--- src/rtl/uart_pkg.sv ---
// Shared UART definitions: default character width and buffer depth,
// the character type, and pointer/count widths derived from the depth.
package uart_pkg;

    localparam int UART_WIDTH = 8;
    localparam int UART_DEPTH = 16;

    typedef logic [UART_WIDTH-1:0] uart_char_t;

    localparam int UART_PTR_W = $clog2(UART_DEPTH);
    localparam int UART_CNT_W = UART_PTR_W + 1;

endpackage

--- src/rtl/uart_edge_detect.sv ---
// Registered rising-edge detector. The history register resets to
// RESET_VALUE, so a level that is already high when reset releases is not
// reported as an edge when RESET_VALUE is 1.
module uart_edge_detect #(
    parameter logic RESET_VALUE = 1'b1
) (
    input  logic clock,
    input  logic reset,
    input  logic level_i,
    output logic rise_o
);

    logic level_q;

    // Remember the previous level so a new high level can be recognised.
    always_ff @(posedge clock or posedge reset) begin
        if (reset) begin
            level_q <= RESET_VALUE;
        end else begin
            level_q <= level_i;
        end
    end

    assign rise_o = level_i & ~level_q;

endmodule

--- src/rtl/uart_rx_fifo.sv ---
// Receive-side character buffer. Converts the receiver's completion level
// into one push per character, stores up to DEPTH characters and offers
// them to the consumer as a show-ahead valid/ready stream, with occupancy
// and a sticky overflow flag for characters that had to be dropped.
module uart_rx_fifo
    import uart_pkg::*;
#(
    parameter int WIDTH = UART_WIDTH,
    parameter int DEPTH = UART_DEPTH
) (
    input  logic                       clock,
    input  logic                       reset,
    input  logic                       rx_ready,
    input  logic [WIDTH-1:0]           rx_data,
    output logic                       out_valid,
    output logic [WIDTH-1:0]           out_data,
    input  logic                       out_ready,
    output logic [$clog2(DEPTH):0]     count,
    output logic                       overflow,
    input  logic                       clear_overflow
);

    localparam int PTR_W = $clog2(DEPTH);
    localparam int CNT_W = PTR_W + 1;
    localparam logic [CNT_W-1:0] FULL_COUNT = CNT_W'(DEPTH);

    logic [WIDTH-1:0] mem_q [DEPTH];
    logic [PTR_W-1:0] wr_ptr_q, wr_ptr_d;
    logic [PTR_W-1:0] rd_ptr_q, rd_ptr_d;
    logic [CNT_W-1:0] count_q, count_d;
    logic             overflow_q, overflow_d;

    logic push;
    logic pop;
    logic full;
    logic accept;
    logic drop;

    // History resets high so a level held across reset release is ignored.
    uart_edge_detect #(
        .RESET_VALUE (1'b1)
    ) u_push_detect (
        .clock   (clock),
        .reset   (reset),
        .level_i (rx_ready),
        .rise_o  (push)
    );

    assign full      = (count_q == FULL_COUNT);
    assign out_valid = (count_q != '0);
    assign pop       = out_valid & out_ready;
    // A simultaneous pop frees a slot, so a push at full is still taken.
    assign accept    = push & (~full | pop);
    assign drop      = push & full & ~pop;

    assign out_data  = mem_q[rd_ptr_q];
    assign count     = count_q;
    assign overflow  = overflow_q;

    // Next-state for pointers, occupancy and the sticky overflow flag.
    always_comb begin
        wr_ptr_d   = wr_ptr_q;
        rd_ptr_d   = rd_ptr_q;
        count_d    = count_q;
        overflow_d = overflow_q;

        if (accept) begin
            wr_ptr_d = wr_ptr_q + PTR_W'(1);
        end
        if (pop) begin
            rd_ptr_d = rd_ptr_q + PTR_W'(1);
        end

        if (accept && !pop) begin
            count_d = count_q + CNT_W'(1);
        end else if (!accept && pop) begin
            count_d = count_q - CNT_W'(1);
        end

        if (drop) begin
            overflow_d = 1'b1;
        end else if (clear_overflow) begin
            overflow_d = 1'b0;
        end
    end

    // Control state; reset discards all stored characters at once.
    always_ff @(posedge clock or posedge reset) begin
        if (reset) begin
            wr_ptr_q   <= '0;
            rd_ptr_q   <= '0;
            count_q    <= '0;
            overflow_q <= 1'b0;
        end else begin
            wr_ptr_q   <= wr_ptr_d;
            rd_ptr_q   <= rd_ptr_d;
            count_q    <= count_d;
            overflow_q <= overflow_d;
        end
    end

    // Character storage is not reset; only accepted pushes write it.
    always_ff @(posedge clock) begin
        if (accept) begin
            mem_q[wr_ptr_q] <= rx_data;
        end
    end

endmodule

--- config.mk ---
export PLATFORM = ihp-sg13g2
export DESIGN_NAME = uart_rx_fifo
export DESIGN_NICKNAME = d
export VERILOG_FILES = /design/src/rtl/uart_pkg.sv /design/src/rtl/uart_edge_detect.sv /design/src/rtl/uart_rx_fifo.sv
export SDC_FILE = /design/constraint.sdc
export NUM_CORES = 1
export LEC_CHECK = 0
export BUFFER_PORTS_ARGS = -buffer_cell sg13g2_buf_1
export CAP_MARGIN = 10
export CORE_MARGIN = 17
export CORE_UTILIZATION = 55
export DETAILED_ROUTE_END_ITERATION = 8
export PLACE_DENSITY = 0.74
export REMOVE_ABC_BUFFERS = 1
export SLEW_MARGIN = 40
export SYNTH_ARGS = -nofsm -noshare
export SYNTH_HDL_FRONTEND = slang
export SYNTH_SLANG_ARGS = --single-unit
export TNS_END_PERCENT = 100
--- constraint.sdc ---
create_clock -name clock -period 3 [get_ports clock]
set_clock_uncertainty 0.2 [all_clocks]
set_input_delay 0.3 -clock clock [delete_from_list [all_inputs] [get_ports clock]]
set_output_delay 0.3 -clock clock [all_outputs]
set_load 0.03 [all_outputs]
# Yosys cells after proc, flatten, opt, wreduce, memory -nomap -nowiden

Memory sizes are Yosys's and may differ from the RTL's.
Cells that the tools add are included.

$add $sub $neg: 4
Equal/unequal tests: 1
Mux-type cells: 6
Bitwise operators: 9
Reduce and logical (&&, ||, !) cells: 7

Operators by type and width:

| kind                                                               | number |
|---|---|
| 5-bit two-way mux                                                  | 2 |
| 4-bit by 1-bit adder with 4-bit output, second input constant      | 2 |
| 5-bit by 1-bit adder with 5-bit output, second input constant      | 1 |
| 1-bit AND                                                          | 5 |
| 5-bit equality test, second input constant                         | 1 |
| 5-bit nonzero test                                                 | 1 |
| 5-bit by 1-bit subtractor with 5-bit output, second input constant | 1 |
| 1-bit two-way mux                                                  | 4 |
| 2-bit nonzero test                                                 | 2 |
| 1-bit NOT                                                          | 3 |
| 1-bit logical AND                                                  | 2 |
| 1-bit logical NOT                                                  | 2 |
| 1-bit bitwise OR                                                   | 1 |

Flip-flop bits (word level): 15
Bits in writable memories: 128
Input port bits: 13
Output and inout bits: 15
Logic and storage cells: 33
Memories kept: 1

Memories:

| memory | words | width | rd ports | clocked after memory_dff | write ports | RTL line           | RTL |
|---|---|---|---|---|---|---|---|
| mem_q  | 16    | 8     | 1        | 0                        | 1           | uart_rx_fifo.sv:27 | `logic [WIDTH-1:0] mem_q [DEPTH];` |

# Logic depth before layout (Yosys ltp)

Gate-level depths: netlist (run 1).

Word-level depth: 8
Mapped depth: 7
Mapped depth without buffers: 4

# By module

A second synthesis (run 1) with hierarchy kept.

Cells, all modules: 501
Area total of the unflattened synthesis: 12,401.0 um^2

By module, submodules not included:

| module           | times used | cells an instance | area an instance (um^2) | sequential area each (um^2) |
|---|---|---|---|---|
| uart_rx_fifo     | 1          | 497               | 12,332.1                | 6,956.4 |
| uart_edge_detect | 1          | 4                 | 68.9                    | 49.0 |

# Least setup slack after synthesis (run 1)

OpenSTA, ideal clock, no wires.

Path kind: register -> output
Start: register rd_ptr_q[0]
End: output port out_data[1]
Data arrival time: 1.141 ns
Data required time: 2.500 ns
Setup slack: 1.359 ns
Cell stages (with the launch flop): 6
Path buffers: 2
Cell sequence: dfrbpq_1 -> buf_2 -> buf_2 -> mux4_1 -> a22oi_1 -> nand3_1

Longest elaborated chain between the ends: 1

RTL lines:

| item                   | RTL line           | RTL |
|---|---|---|
| from (decl)            | uart_rx_fifo.sv:29 | `logic [PTR_W-1:0] rd_ptr_q, rd_ptr_d;` |
| from (signal assigned) | uart_rx_fifo.sv:96 | `rd_ptr_q <= rd_ptr_d;` |
| memory 16 x 8 bit      | n/a                |  |
| to (decl)              | uart_rx_fifo.sv:16 | `output logic [WIDTH-1:0] out_data,` |

No other way between the ends.

# Worst setup path after layout (run 1)

Start: register rd_ptr_q[0]
End: output port out_data[0]

Same word-level chain as after synthesis.

==> flow_results.org, run 1 <==
** Setup path
- STA classifies the critical path endpoint as an output port.
- Critical path capture point :: out_data[0]
- Setup slack on the worst reg-to-reg path comes out at approximately 1200 ps.
- In this run the number of cells on the critical path is 6.
- The setup path with the least slack is of type register to output port.
- In this run the critical register-to-register path is launched from count[1].
- Ordered list of cells on the worst path :: buf_2 -> buf_1 -> mux4_1 -> nand2_1 -> nand3_1 -> buf_1
- Broken down by cell family, the worst path's largest delay share belongs to buffers and inverters.
- In this design, the stage delay of the slowest critical-path cell is approximately 320 ps.
- R2r worst-path depth :: 5
- The largest individual stage delay along the critical path comes from the cell sg13g2_dfrbpq_1.
- At the worst endpoint, the required time is about 2500 ps.
- Arrival @ worst endpoint :: around 1800 ps
- By instance count, the cell type seen most on the critical path is sg13g2_buf_1.
- Biggest fanout along the worst timing path :: 8
- Critical path startpoint category :: register
- End of the worst register-to-register path :: mem_q[6][7]
- Critical path startpoint :: rd_ptr_q[0]
- The number of buffers and inverters on the critical path is 3.

** Detailed routing
- For this run, the detailed router's first-pass iteration total came to 4.
- Wire length reported by the detailed router :: about 20000 µm
- Number of violations reported at the end of detailed-routing iteration 0 :: 216
- Dividing the detail-routed wire length by the instance count gives 28.56 µm.
- In this run the remaining antenna-violating nets after routing total 0.
- The final route contains 4274 vias.
- Average vias per placed instance :: between 5 and 6
- For this run, design rule violations remaining after detail routing come to 0.

** Timing
- The smallest clock period supported by the final layout is computed as approximately 2300 ps.
- Count of pins over their slew limit :: 0
- RSZ-0062 raised after global routing :: false
- Final Setup Violations :: 0
- The number of max-fanout violations in the final report is 1.
- Adding up every negative setup slack in the final design gives 0 ps.
- Period utilisation layout :: between 70 and 80%
- For the pin with the worst max-slew slack, the measured transition is about 600 ps.
- Final hold violation count :: 0
- FMAX :: approximately 430 MHz
- In this run the tightest slew margin relative to its limit is 75.82%.

** Placement
- Summed over all nets, the half-perimeter wirelength after detailed placement is 14700 µm.
- Routability congestion estimate from global placement :: 0.4532
- During placement, the flow inserted port buffers numbering 27.
- In this run the cell area measured after placement is ~13000 µm².

** Synthesis
- Seq cells post-synth :: roughly 140
- Sequential-to-total area share from yosys stat :: approximately 56%
- Count of unique library cells instantiated by Yosys :: 31
- Averaged over all synthesized cells, the footprint is approximately 25 µm².
- Synthesis produced roughly 500 cells.
- In this run the cell area of the synthesized design comes to 12450 µm².
- For this run, the number of Yosys warnings is 1.

** Clock network
- CTS built an H-tree with a depth of 5.
- Clk Latency, worst-skew pair :: 370 ps
- The tree is rooted in a sg13g2_buf_8.
- Clock-pin slew was measured on the worst setup and hold paths at ~30 ps.
- Clk sink count :: 143
- In this run, CTS created clock tree buffers numbering 49.
- CTS tree :: done
- Max Buffers Root-to-Sink :: 3
- Resized Gates After CTS :: 0

** Cells and area
- In the final layout, the share of cells above drive strength 1 is under 10%.
- The net count of the finished layout is ~710.
- Antenna fix cells :: 0
- The finished cells cover roughly 15000 µm².
- From synthesis to final layout, the design area changed by 20.20%.

** Power and ir drop
- Total power for the finished layout comes to 8.199 mW.
- The worst-case IR drop observed on VDD is between 3000 and 4000 µV.
- Power spread over the standard cell area amounts to about 550 nW/µm².
- Summed over all cells, the static leakage comes to about 560 nW.

** Floorplanning
- Pin placement for this block handled 28 I/O pins.
- The die is ~180 µm tall.
- The initial utilization of the core area, before any placement, comes to 56.40%.
- The flow inserted 0 tap cells.
- Total die area :: approximately 34000 µm²
- Horizontal die dimension :: between 150 and 200 µm
- After floorplanning, the core was sized to cover between 20000 and 25000 µm².
- After floorplanning, the core was divided into 39 placement rows.

** Hold path
- Start point of the worst hold path :: out_ready
- Worst min-delay path category :: input pin to register

** Global routing
- Entering global routing, the biggest net connects 17 pins.
- Global-route wire length before repair :: between 30000 and 40000 µm
- The total overflow left after global routing is 0.
- Number of global-route vias before repair :: approximately 4700
- Number of antenna violations at the first check in global routing :: 0
- Global-route usage over all layers :: between 8 and 9%

** Outcome
- Run status :: complete, but fails checks
- The checks that failed: fanout limit.

** Run
- Across the run, the number of max-cap violations was 0.
==> repair_timing <==
item / CTS / global route
hold buffers: 9 / 0
endpoints found under the setup margin: 0 / 0
setup buffers: 0 / 0
endpoints found under the hold margin: 15 / 0
==> synthesized netlist by cell type <==
cell | instances | area [µm²]
sg13g2_dfrbpq_1 | 143 | 7005
sg13g2_or4_1 | 1 | 14.52
sg13g2_xnor2_1 | 10 | 145.2
sg13g2_a21oi_2 | 1 | 14.52
sg13g2_mux2_1 | 128 | 2322
sg13g2_nor3_1 | 1 | 9.072
sg13g2_buf_4 | 7 | 101.6
sg13g2_and4_1 | 1 | 14.52
sg13g2_nor2b_1 | 22 | 199.6
sg13g2_inv_1 | 6 | 32.66
sg13g2_nand4_1 | 7 | 76.20
sg13g2_and2_1 | 3 | 27.22
sg13g2_nand3_1 | 22 | 199.6
sg13g2_mux4_1 | 28 | 1067
sg13g2_a22oi_1 | 9 | 97.64
sg13g2_nor2_1 | 8 | 58.06
sg13g2_a21oi_1 | 19 | 172.4
sg13g2_a221oi_1 | 1 | 14.52
sg13g2_and3_1 | 4 | 50.80
sg13g2_nor4_1 | 1 | 10.89
sg13g2_buf_8 | 13 | 306.6
sg13g2_a21o_1 | 1 | 12.70
sg13g2_tiehi | 1 | 7.258
sg13g2_buf_1 | 35 | 254.0
sg13g2_xor2_1 | 2 | 29.03
sg13g2_nor4_2 | 1 | 21.77
sg13g2_nand2_1 | 9 | 65.32
sg13g2_buf_2 | 2 | 18.14
sg13g2_nand3b_1 | 1 | 12.70
sg13g2_nand2b_1 | 2 | 18.14
sg13g2_o21ai_1 | 8 | 72.58
==> placed cells by master (no fill, tap or decap), types with 2 or more instances in the layout <==
master,n
sg13g2_a21oi_1,19
sg13g2_a22oi_1,9
sg13g2_and2_1,3
sg13g2_and3_1,4
sg13g2_buf_1,72
sg13g2_buf_16,16
sg13g2_buf_2,2
sg13g2_buf_8,33
sg13g2_dfrbpq_1,143
sg13g2_dlygate4sd3_1,9
sg13g2_inv_1,21
sg13g2_mux2_1,128
sg13g2_mux4_1,28
sg13g2_nand2_1,9
sg13g2_nand2b_1,2
sg13g2_nand3_1,22
sg13g2_nand4_1,7
sg13g2_nor2_1,8
sg13g2_nor2b_1,22
sg13g2_o21ai_1,8
sg13g2_tiehi,128
sg13g2_xnor2_1,10
sg13g2_xor2_1,2
==> where the power goes <==
part / internal [mW] / switching (mW)
Combinational: 1.06 / 0.815
Sequential: 3.71 / 0.329
Clock: 1.59 / 0.694
Total: 6.36 / 1.84
==> registers in the layout, summed over array words and instances, names as in the netlist <==
| register | count |
|---|---|
| count | 5 |
| mem_q | 128 |
| overflow | 1 |
| rd_ptr_q | 4 |
| u_push_detect.level_q | 1 |
| wr_ptr_q | 4 |
==> logic make-up after synthesis <==
group,Yosys count,share of synthesized area (%)
multiplexers,156,27.22
flip-flops,143,56.26
AND/OR/NAND/NOR,83,6.251
buffers and inverters,63,5.727
AO/OA/AOI/OAI,39,3.086
XOR/XNOR,12,1.399
other,1,0.05829
==> worst register-to-register path, stage delays in order (launching register included) <==
cell,delay (ps)
sg13g2_dfrbpq_1,260
sg13g2_nor4_2,120
sg13g2_a21oi_2,180
sg13g2_buf_1,190
sg13g2_nand3_1,530
sg13g2_mux2_1,250
==> worst min path at each step <==
stage / to / slack [ps] / cells past startpoint
6_report: overflow / 40 / 4
5_1_grt: overflow / 40 / 4
4_1_cts: overflow / 20 / 4
3_5_place_dp: overflow / 100 / 2
3_3_place_gp: overflow / 90 / 2
2_1_floorplan: wr_ptr_q[2] / 90 / 1
==> through the flow <==
step / hold WS, ps / setup WS [ps] / util, % / cells
2_1_floorplan: 87.10 / 1059 / - / 567
3_3_place_gp: 86.25 / 998.5 / 59.94 / 641
3_5_place_dp: 97.62 / 941.1 / 59.94 / 641
4_1_cts: 19.89 / 621.6 / 67.79 / 714
5_1_grt: 41.52 / 541.9 / 67.79 / 714
6_report: 42.32 / 660.0 / 67.79 / 714
==> per-layer routing <==
metal	track usage (%)	part of all wire, %	wire length (µm)	vias up
Metal5	0	0	0	-
Metal4	0.03952	2.5	512	0
Metal3	13.43	44	8995	71
Metal2	21.06	53	10880	1982
Metal1	-	-	-	2221
==> final cells by class <==
class	count	area, µm²
Timing Repair Buffer	83	687.7
Clock buffer	49	1504
Multi-Input combinational cell	290	4727
Tie cell	128	929.0
Inverter	6	32.66
Fill cell	972	7111
Sequential cell	143	7005
Clock inverter	15	81.65
(Power assumes the default switching activity.)
==> inputs of run 2 (changes only) <==
--- a/config.mk
+++ b/config.mk
@@ -5,6 +5,7 @@
 export SDC_FILE = /design/constraint.sdc
 export NUM_CORES = 1
 export LEC_CHECK = 0
+export ABC_AREA = 1
 export BUFFER_PORTS_ARGS = -buffer_cell sg13g2_buf_1
 export CAP_MARGIN = 10
 export CORE_MARGIN = 17
==> constraint.sdc (replaced) <==
create_clock -name clock -period 2.2 [get_ports clock]
set_clock_uncertainty 0.2 [all_clocks]
set_input_delay 0.22 -clock clock [delete_from_list [all_inputs] [get_ports clock]]
set_output_delay 0.22 -clock clock [all_outputs]
set_load 0.03 [all_outputs]
==> run 2 against run 1 <==
Net effect:
- the run still ends with fanout limit unresolved
- worst hold slack got worse by 5.5 ps
- global-route usage increased by 1.9 points
- critical path type unchanged
- sequential power increased by 35%
- critical path depth increased by 2
- largest power group unchanged
==> flow_results.org, run 2 <==
** Synthesis
- Seq cells post-synth :: 143 (unchanged)
- Mean Syn Cell Area :: 16.55 µm² (-34%)
- Main flop type after synthesis :: sg13g2_dfrbpq_1
- Count of unique library cells instantiated by Yosys :: 29 (-6.5%)
- The post-synthesis instance area came to 12390 µm² (-0.47%).
- Synthesized instance count :: 749 (+51%)
- In the synthesized netlist, the cells that appear most often are sg13g2_nand2_1, sg13g2_o21ai_1, sg13g2_dfrbpq_1.
- The share of Yosys cell area claimed by the top area cell type came to 56.52% (+0.26 points).
- Sequential-to-total area share from yosys stat :: 56.52% (+0.26 points)
- The synthesis warning total came to 1 (unchanged).
- Most area-consuming cells after synthesis :: sg13g2_dfrbpq_1, sg13g2_o21ai_1, sg13g2_nand2_1, sg13g2_nand3_1, sg13g2_nand2b_1
- Most frequent cell after synthesis :: sg13g2_nand2_1
- Biggest area consumer among synthesized cells :: sg13g2_dfrbpq_1

** Power and ir drop
- The power per standard cell area is 733.1 nW/µm² (+34%).
- The worst-case vdd ir drop was 6458 µV (+74%).
- Static Leakage :: 514.7 nW (-7.3%)
- Power after layout :: 11.28 mW (+38%)

** Clock network
- In this run the clock root is driven by a sg13g2_buf_8.
- The total clock buffers created by CTS came to 49 (unchanged).
- The number of clock sinks was 143 (unchanged).
- The clock latency on the worst-skew pair is 370 ps (about the same).
- The clock edge transition at the registers on the reported setup and hold paths is 30 ps (about the same).
- TritonCTS built the clock tree.
- The maximum count of clock buffers along a single path was 3 (unchanged).
- Number of levels in the clock H-tree :: 5 (unchanged)

** Outcome
- Run status :: complete, but fails checks
- The final reports fail on fanout limit.

** Setup path
- Critical path type :: register to output port
- Endpoint class of the critical path :: output port
- The worst setup path is launched from a register.
- R2r worst-path depth :: 9 (+4)
- The required time at the endpoint of the critical path was 1780 ps (-720 ps).
- The delay of the slowest critical-path stage is 230 ps (-90 ps).
- The setup slack of the worst register-to-register path is 470 ps (-680 ps).
- Slowest-stage cell, CP :: sg13g2_dfrbpq_2
- Traced cell by cell, the critical path runs through buf_2 -> buf_1 -> mux2_1 -> a221oi_1 -> nor2_1 -> nor3_1 -> a21oi_1 -> buf_1.
- Arrival @ worst endpoint :: 1680 ps (-160 ps)
- Biggest fanout along the worst timing path :: 8 (unchanged)
- In this design, the critical path's most frequently occurring cell is sg13g2_buf_1.

** Detailed routing
- The average vias per placed instance came to 5.945 (-0.68%).
- Wire length reported by the detailed router :: 25280 µm (+24%)
- The number of nets still failing antenna checks after routing is 0 (unchanged).
- DRC :: 0 (unchanged)
- Total number of vias :: 5999 (+40%)
- Final routed wire length divided by cell count :: 25.06 µm (-12%)
- First-pass DRT Iterations :: 5 (+1)
- The DRC violation total after the first TritonRoute iteration was 321 (+49%).

** Cells and area
- Most flop-heavy register :: mem_q
- Antenna fix cells :: 0 (unchanged)
- Area growth from synthesis to final layout :: 24.14%
- The number of flip-flops under the largest register name came to 128 (unchanged).
- Net total in the final layout :: 1009 (+41%)
- Top library cells by usage in the layout, fill and taps aside :: sg13g2_nand2_1, sg13g2_o21ai_1, sg13g2_dfrbpq_1, sg13g2_tiehi, sg13g2_buf_1
- Post-route cell area :: 15390 µm² (+2.8%)
- Final cell count without fillers :: 1009 (+41%)
- Most common library cell in the layout ignoring fill and taps :: sg13g2_nand2_1
- Fraction of final layout cells sized beyond drive strength 1 :: 9.514% (+2.1 points)
- Number of inserted filler cells in the final layout :: 1056 (+8.6%)

** Placement
- The global placement routability congestion was 0.5026 (+11%).
- The number of I/O port buffers is 27 (unchanged).
- Dpl cells :: 931 (+45%)
- Dpl hpwl :: 18810 µm (+28%)
- Area of placed instances :: 13580 µm² (+2.6%)

** Floorplanning
- Vert. Die Dim :: 184.1 µm (-0.19%)
- Total die area :: 33900 µm² (-0.38%)
- Horizontal die dimension :: 184.1 µm (-0.19%)
- The top-level port count came to 28 (unchanged).
- Starting Density :: 56.14% (-0.26 points)
- Number of core rows :: 39 (unchanged)
- Core Region :: 22080 µm² (unchanged)
- Number of tap cells inserted :: 0 (unchanged)

** Timing
- Worst slew margin relative to its limit :: 85.49% (+9.7 points)
- Actual slew at the worst max-slew pin :: 363.9 ps (-242.2 ps)
- The final number of max-transition violations is 0 (unchanged).
- The tightest hold margin came to 36.80 ps (-5.521 ps).
- Subtracting the final worst setup slack from the clock period gives between 2000 and 2500 ps.
- Setup repair after global routing could not meet its margin everywhere.
- The count of endpoints failing setup in the final report was 0 (unchanged).
- Number of max-fanout violations in the final report :: 1 (unchanged)
- Final-layout setup total negative slack :: 0 ps (unchanged)
- Of the available clock period, the critical path in the final layout requires 95.25%.
- The number of hold violations in the final report came to 0 (unchanged).
- FMAX :: roughly 480 MHz

** Global routing
- Global-route wire length before repair :: 40060 µm (+25%)
- Number of antenna violations at the first check in global routing :: 0 (unchanged)
- The maximum number of pins on one net before global-route repair is 17 (unchanged).
- The all-layer global routing usage was 10.29% (+1.9 points).
- Number of global-route vias before repair :: 6078 (+30%)
- Total overflow reported by the global router :: 0 (unchanged)

** Run
- Max-cap violation count :: 0 (unchanged)

** Hold path
- Worst min-delay path category :: input pin to asynchronous set/reset pin
==> run 2: cell types whose count changed after synthesis, moves of 15 or more <==
cell | previous run | this run
sg13g2_mux4_1 | 28 | 0
sg13g2_inv_1 | 6 | 29
sg13g2_nor2b_1 | 22 | 7
sg13g2_nand2b_1 | 2 | 49
sg13g2_nand2_2 | 0 | 20
sg13g2_nand2_1 | 9 | 158
sg13g2_o21ai_1 | 8 | 144
sg13g2_mux2_1 | 128 | 3
sg13g2_nand3_1 | 22 | 56
==> run 2: kinds of logic after synthesis <==
family | share of synthesized area, %
and+or+nand+nor | 21.67
AOI/OAI and AO/OA | 14.59
DFF | 56.52
buffers and inverters | 5.548
xor gates and xnor gates | 1.171
muxes | 0.4392
other | 0.05856
==> run 2: timing repair <==
action	CTS	global route
gates cloned	0	0
hold buffers	11	0
setup endpoints to repair	7	8
pin swaps	0	1
gates resized for setup	3	7
setup buffers	0	3
hold endpoints to repair	35	0
==> run 2: final cells by class <==
type	count	area (µm²)	area share [%]
clock buffer	49	1504	9.776
clock inverter	15	81.65	0.5307
inverter	33	201.4	1.309
tie	128	929.0	6.038
timing repair buffer	115	965.3	6.274
multi-input combinational	526	4697	30.53
sequential	143	7007	45.54
==> run 2: stage by stage <==
step / setup slack, ps / utilization [%]
CTS: 11.66 / 69.53
detailed placement: 231.3 / 61.51
floorplan: 22.32 / -
global route: -8.586 / 69.69
finish: 104.6 / 69.69
global placement: 350.3 / 61.51
==> run 2: critical path: cells and delay by family, from the launching register on <==
kind | cells | cell delay (ps)
flops | 1 | 230
compound gates | 2 | 180
simple gates | 2 | 190
buf+inv | 3 | 490
mux | 1 | 210
==> run 2: power by group <==
part / switching, mW / total [mW] / internal [mW]
logic: 1.69 / 2.69 / 1.00
clock network: 0.947 / 3.12 / 2.17
registers: 0.459 / 5.47 / 5.01
total: 3.09 / 11.3 / 8.18
==> run 2: worst paths after layout <==
path | startpoint | end
worst max register to register | count[0] | mem_q[7][2]
worst min-delay path | reset | count[4]
worst max-delay path | rd_ptr_q[0] | out_data[5]
max in group asynchronous | reset | rd_ptr_q[2]
min in group clock | mem_q[9][5] | mem_q[9][5]
worst min register to register | mem_q[9][5] | mem_q[9][5]
==> run 2: per-layer routing <==
metal	wire [µm]	GRT usage (%)	up-vias
Metal5	0	0	-
Metal4	1160	0.06607	0
Metal3	10850	15.91	202
Metal2	13280	26.36	2796
Metal1	-	-	3001
==> inputs of run 3 (changes only) <==
--- a/config.mk
+++ b/config.mk
@@ -12,6 +12,7 @@
 export CORE_UTILIZATION = 55
 export DETAILED_ROUTE_END_ITERATION = 8
 export PLACE_DENSITY = 0.74
+export RECOVER_POWER = 50
 export REMOVE_ABC_BUFFERS = 1
 export SLEW_MARGIN = 40
 export SYNTH_ARGS = -nofsm -noshare
==> run 3 against run 2 <==
Net effect:
- the flow still finishes with violations (fanout limit)
- register-to-register slack worse by 180 ps
- global-route usage unchanged
- critical endpoint unchanged
- fmax down 0.40%
==> flow_results.org, run 3 (synthesis gave the netlist of run 2 again) <==
** Outcome
- Run status :: complete, but fails checks
- The final reports fail on fanout limit.

** Setup path
- RR Startpoint :: count[0]
- Critical path startpoint :: rd_ptr_q[0]
- The worst setup path is captured at an output port.
- Critical path startpoint category :: register
- R2r worst-path depth :: 9 (unchanged)
- Register-to-Register Setup Slack :: 290 ps (-180 ps)
- Critical path type :: register to output port
- The critical path data arrival time came to 1680 ps (about the same).
- Data required time of the worst path :: 1780 ps (about the same)
- Biggest fanout along the worst timing path :: 8 (unchanged)
- The endpoint identified for the worst register-to-register timing path is mem_q[7][2].

** Timing
- The actual slew at the worst max-slew pin came to 457.3 ps (+93.35 ps).
- FMAX :: 475.3 MHz (-0.40%)
- The headroom to the max-slew limit was 81.76% (-3.7 points).
- The clock period minus final worst setup slack was 2104 ps (+8.393 ps).
- Worst setup slack after layout :: 96.20 ps (-8.393 ps)
- Period utilisation layout :: 95.63% (+0.38 points)
- The final number of max-transition violations came to 0 (unchanged).
- Setup repair after global routing could not meet its margin everywhere.
- WHS :: 32.95 ps (-3.854 ps)
- The number of hold violations in the final report came to 0 (unchanged).
- Number of max-fanout violations in the final report :: 1 (unchanged)
- The count of endpoints failing setup in the final report was 0 (unchanged).

** Detailed routing
- Average vias per placed instance :: 5.947 (about the same)
- Number of violations reported at the end of detailed-routing iteration 0 :: 335 (+4.4%)
- Total number of vias :: 6001 (+0.033%)
- Final routed wire length divided by cell count :: 25.06 µm (about the same)
- Post-DRT Antenna Nets :: 0 (unchanged)
- Wire length reported by the detailed router :: 25290 µm (about the same)
- First-pass DRT Iterations :: 5 (unchanged)
- DRC :: 0 (unchanged)

** Run
- The max capacitance violation total came to 0 (unchanged).

** Placement
- The pre-CTS setup slack came to 231.3 ps (unchanged).
- The global placement routability congestion came to 0.5026 (unchanged).
- The estimated wirelength of the detail-placed design was 18810 µm (unchanged).
- Dpl cells :: 931 (unchanged)
- Port Buffer Count :: 27 (unchanged)

** Hold path
- Worst min-delay path category :: input pin to asynchronous set/reset pin

** Floorplanning
- Number of tap cells inserted :: 0 (unchanged)
- The core area was 22080 µm² (unchanged).
- The die footprint came to 33900 µm² (unchanged).
- Num ports :: 28 (unchanged)
- Number of core rows :: 39 (unchanged)
- The die width was 184.1 µm (unchanged).
- Vert. Die Dim :: 184.1 µm (unchanged)
- Starting Density :: 56.14% (unchanged)

** Cells and area
- Number of inserted filler cells in the final layout :: 1058 (+0.19%)
- Net total in the final layout :: 1009 (unchanged)
- The area growth from synthesis to layout was 24.05% (about the same).
- Fraction of final layout cells sized beyond drive strength 1 :: 9.217% (-0.30 points)
- Antenna fix cells :: 0 (unchanged)
- Top library cells by usage in the layout, fill and taps aside :: sg13g2_nand2_1, sg13g2_o21ai_1, sg13g2_dfrbpq_1, sg13g2_tiehi, sg13g2_buf_1
- Most common library cell in the layout ignoring fill and taps :: sg13g2_nand2_1
- More flip-flops sit in one register than any other, and that register is mem_q.
- Max reg flops :: 128 (unchanged)
- The final cell count without fillers came to 1009 (unchanged).

** Global routing
- The number of global-route vias before repair came to 6078 (unchanged).
- The maximum number of pins on one net before global-route repair was 17 (unchanged).
- Global-route usage over all layers :: 10.29% (unchanged)
- The wire length of the first global-routing pass is 40060 µm (unchanged).
- Total overflow reported by the global router :: 0 (unchanged)
- The number of antenna violations at the first check in global routing was 0 (unchanged).

** Power and ir drop
- Power after layout :: 11.28 mW (about the same)
- The worst-case vdd ir drop came to 6459 µV (about the same).
- The reported leakage power came to 514.8 nW (about the same).
- Cell area power density :: 733.3 nW/µm² (about the same)

** Clock network
- Clock root buffer :: sg13g2_buf_8
- Clock transition at the registers of the reported paths :: 30 ps (about the same)
- Clk sink count :: 143 (unchanged)
- Number of levels in the clock H-tree :: 5 (unchanged)
- The clock latency on the worst-skew pair is 370 ps (about the same).
- The total clock buffers created by CTS came to 49 (unchanged).
- TritonCTS built the clock tree.
- Max Buffers Root-to-Sink :: 3 (unchanged)
## run 3: worst max-delay path by stage
| stage | to | depth (start not counted) |
|---|---|---|
| 2_1_floorplan | out_data[1] | 8 |
| 3_3_place_gp | out_data[5] | 9 |
| 3_5_place_dp | out_data[5] | 9 |
| 4_1_cts | out_data[6] | 9 |
| 5_1_grt | out_data[6] | 9 |
| 6_report | out_data[5] | 8 |
## run 3: layout make-up
class | count | area (µm²) | area share [%]
Clock buffer | 49 | 1504 | 9.783
Clock inverter | 15 | 81.65 | 0.5310
Inverter | 33 | 201.4 | 1.310
Multi-Input combinational cell | 526 | 4687 | 30.48
Sequential cell | 143 | 7007 | 45.57
Tie cell | 128 | 929.0 | 6.042
Timing Repair Buffer | 115 | 965.3 | 6.278
## run 3: per-layer routing
layer | routed length, µm | GRT usage [%]
Metal5 | 0 | 0
Metal3 | 10840 | 15.91
Metal2 | 13350 | 26.36
Metal4 | 1096 | 0.06607
## run 3: power breakdown
part           switching (mW)  internal [mW]
clock network           0.946           2.17
registers               0.457           5.01
logic                    1.69           1.00
total                    3.09           8.18
## run 3: repair_timing
item | CTS | global route
pin swaps | 0 | 1
endpoints found under the hold margin | 35 | 0
hold buffers | 11 | 0
endpoints found under the setup margin | 7 | 8
resized for setup | 3 | 7
setup buffers | 0 | 3
gates cloned | 0 | 0
## run 3: metrics by stage
stage | setup TNS, ps | area (µm²) | utilization (%)
final | 0 | 15380 | 69.64
after floorplan | 0 | 12830 | -
after global routing | -8.586 | 15380 | 69.64
after global placement | 0 | 13580 | 61.51
after detailed placement | 0 | 13580 | 61.51
after CTS | 0 | 15350 | 69.53
## run 3: critical path, cell delays in order, from the launching register on
cell and delay, ps:
sg13g2_dfrbpq_2 230, sg13g2_buf_2 130, sg13g2_buf_1 210, sg13g2_mux2_1 210, sg13g2_a221oi_1 130, sg13g2_nor2_1 90, sg13g2_nor3_1 100, sg13g2_a21oi_1 50
sg13g2_buf_1 160
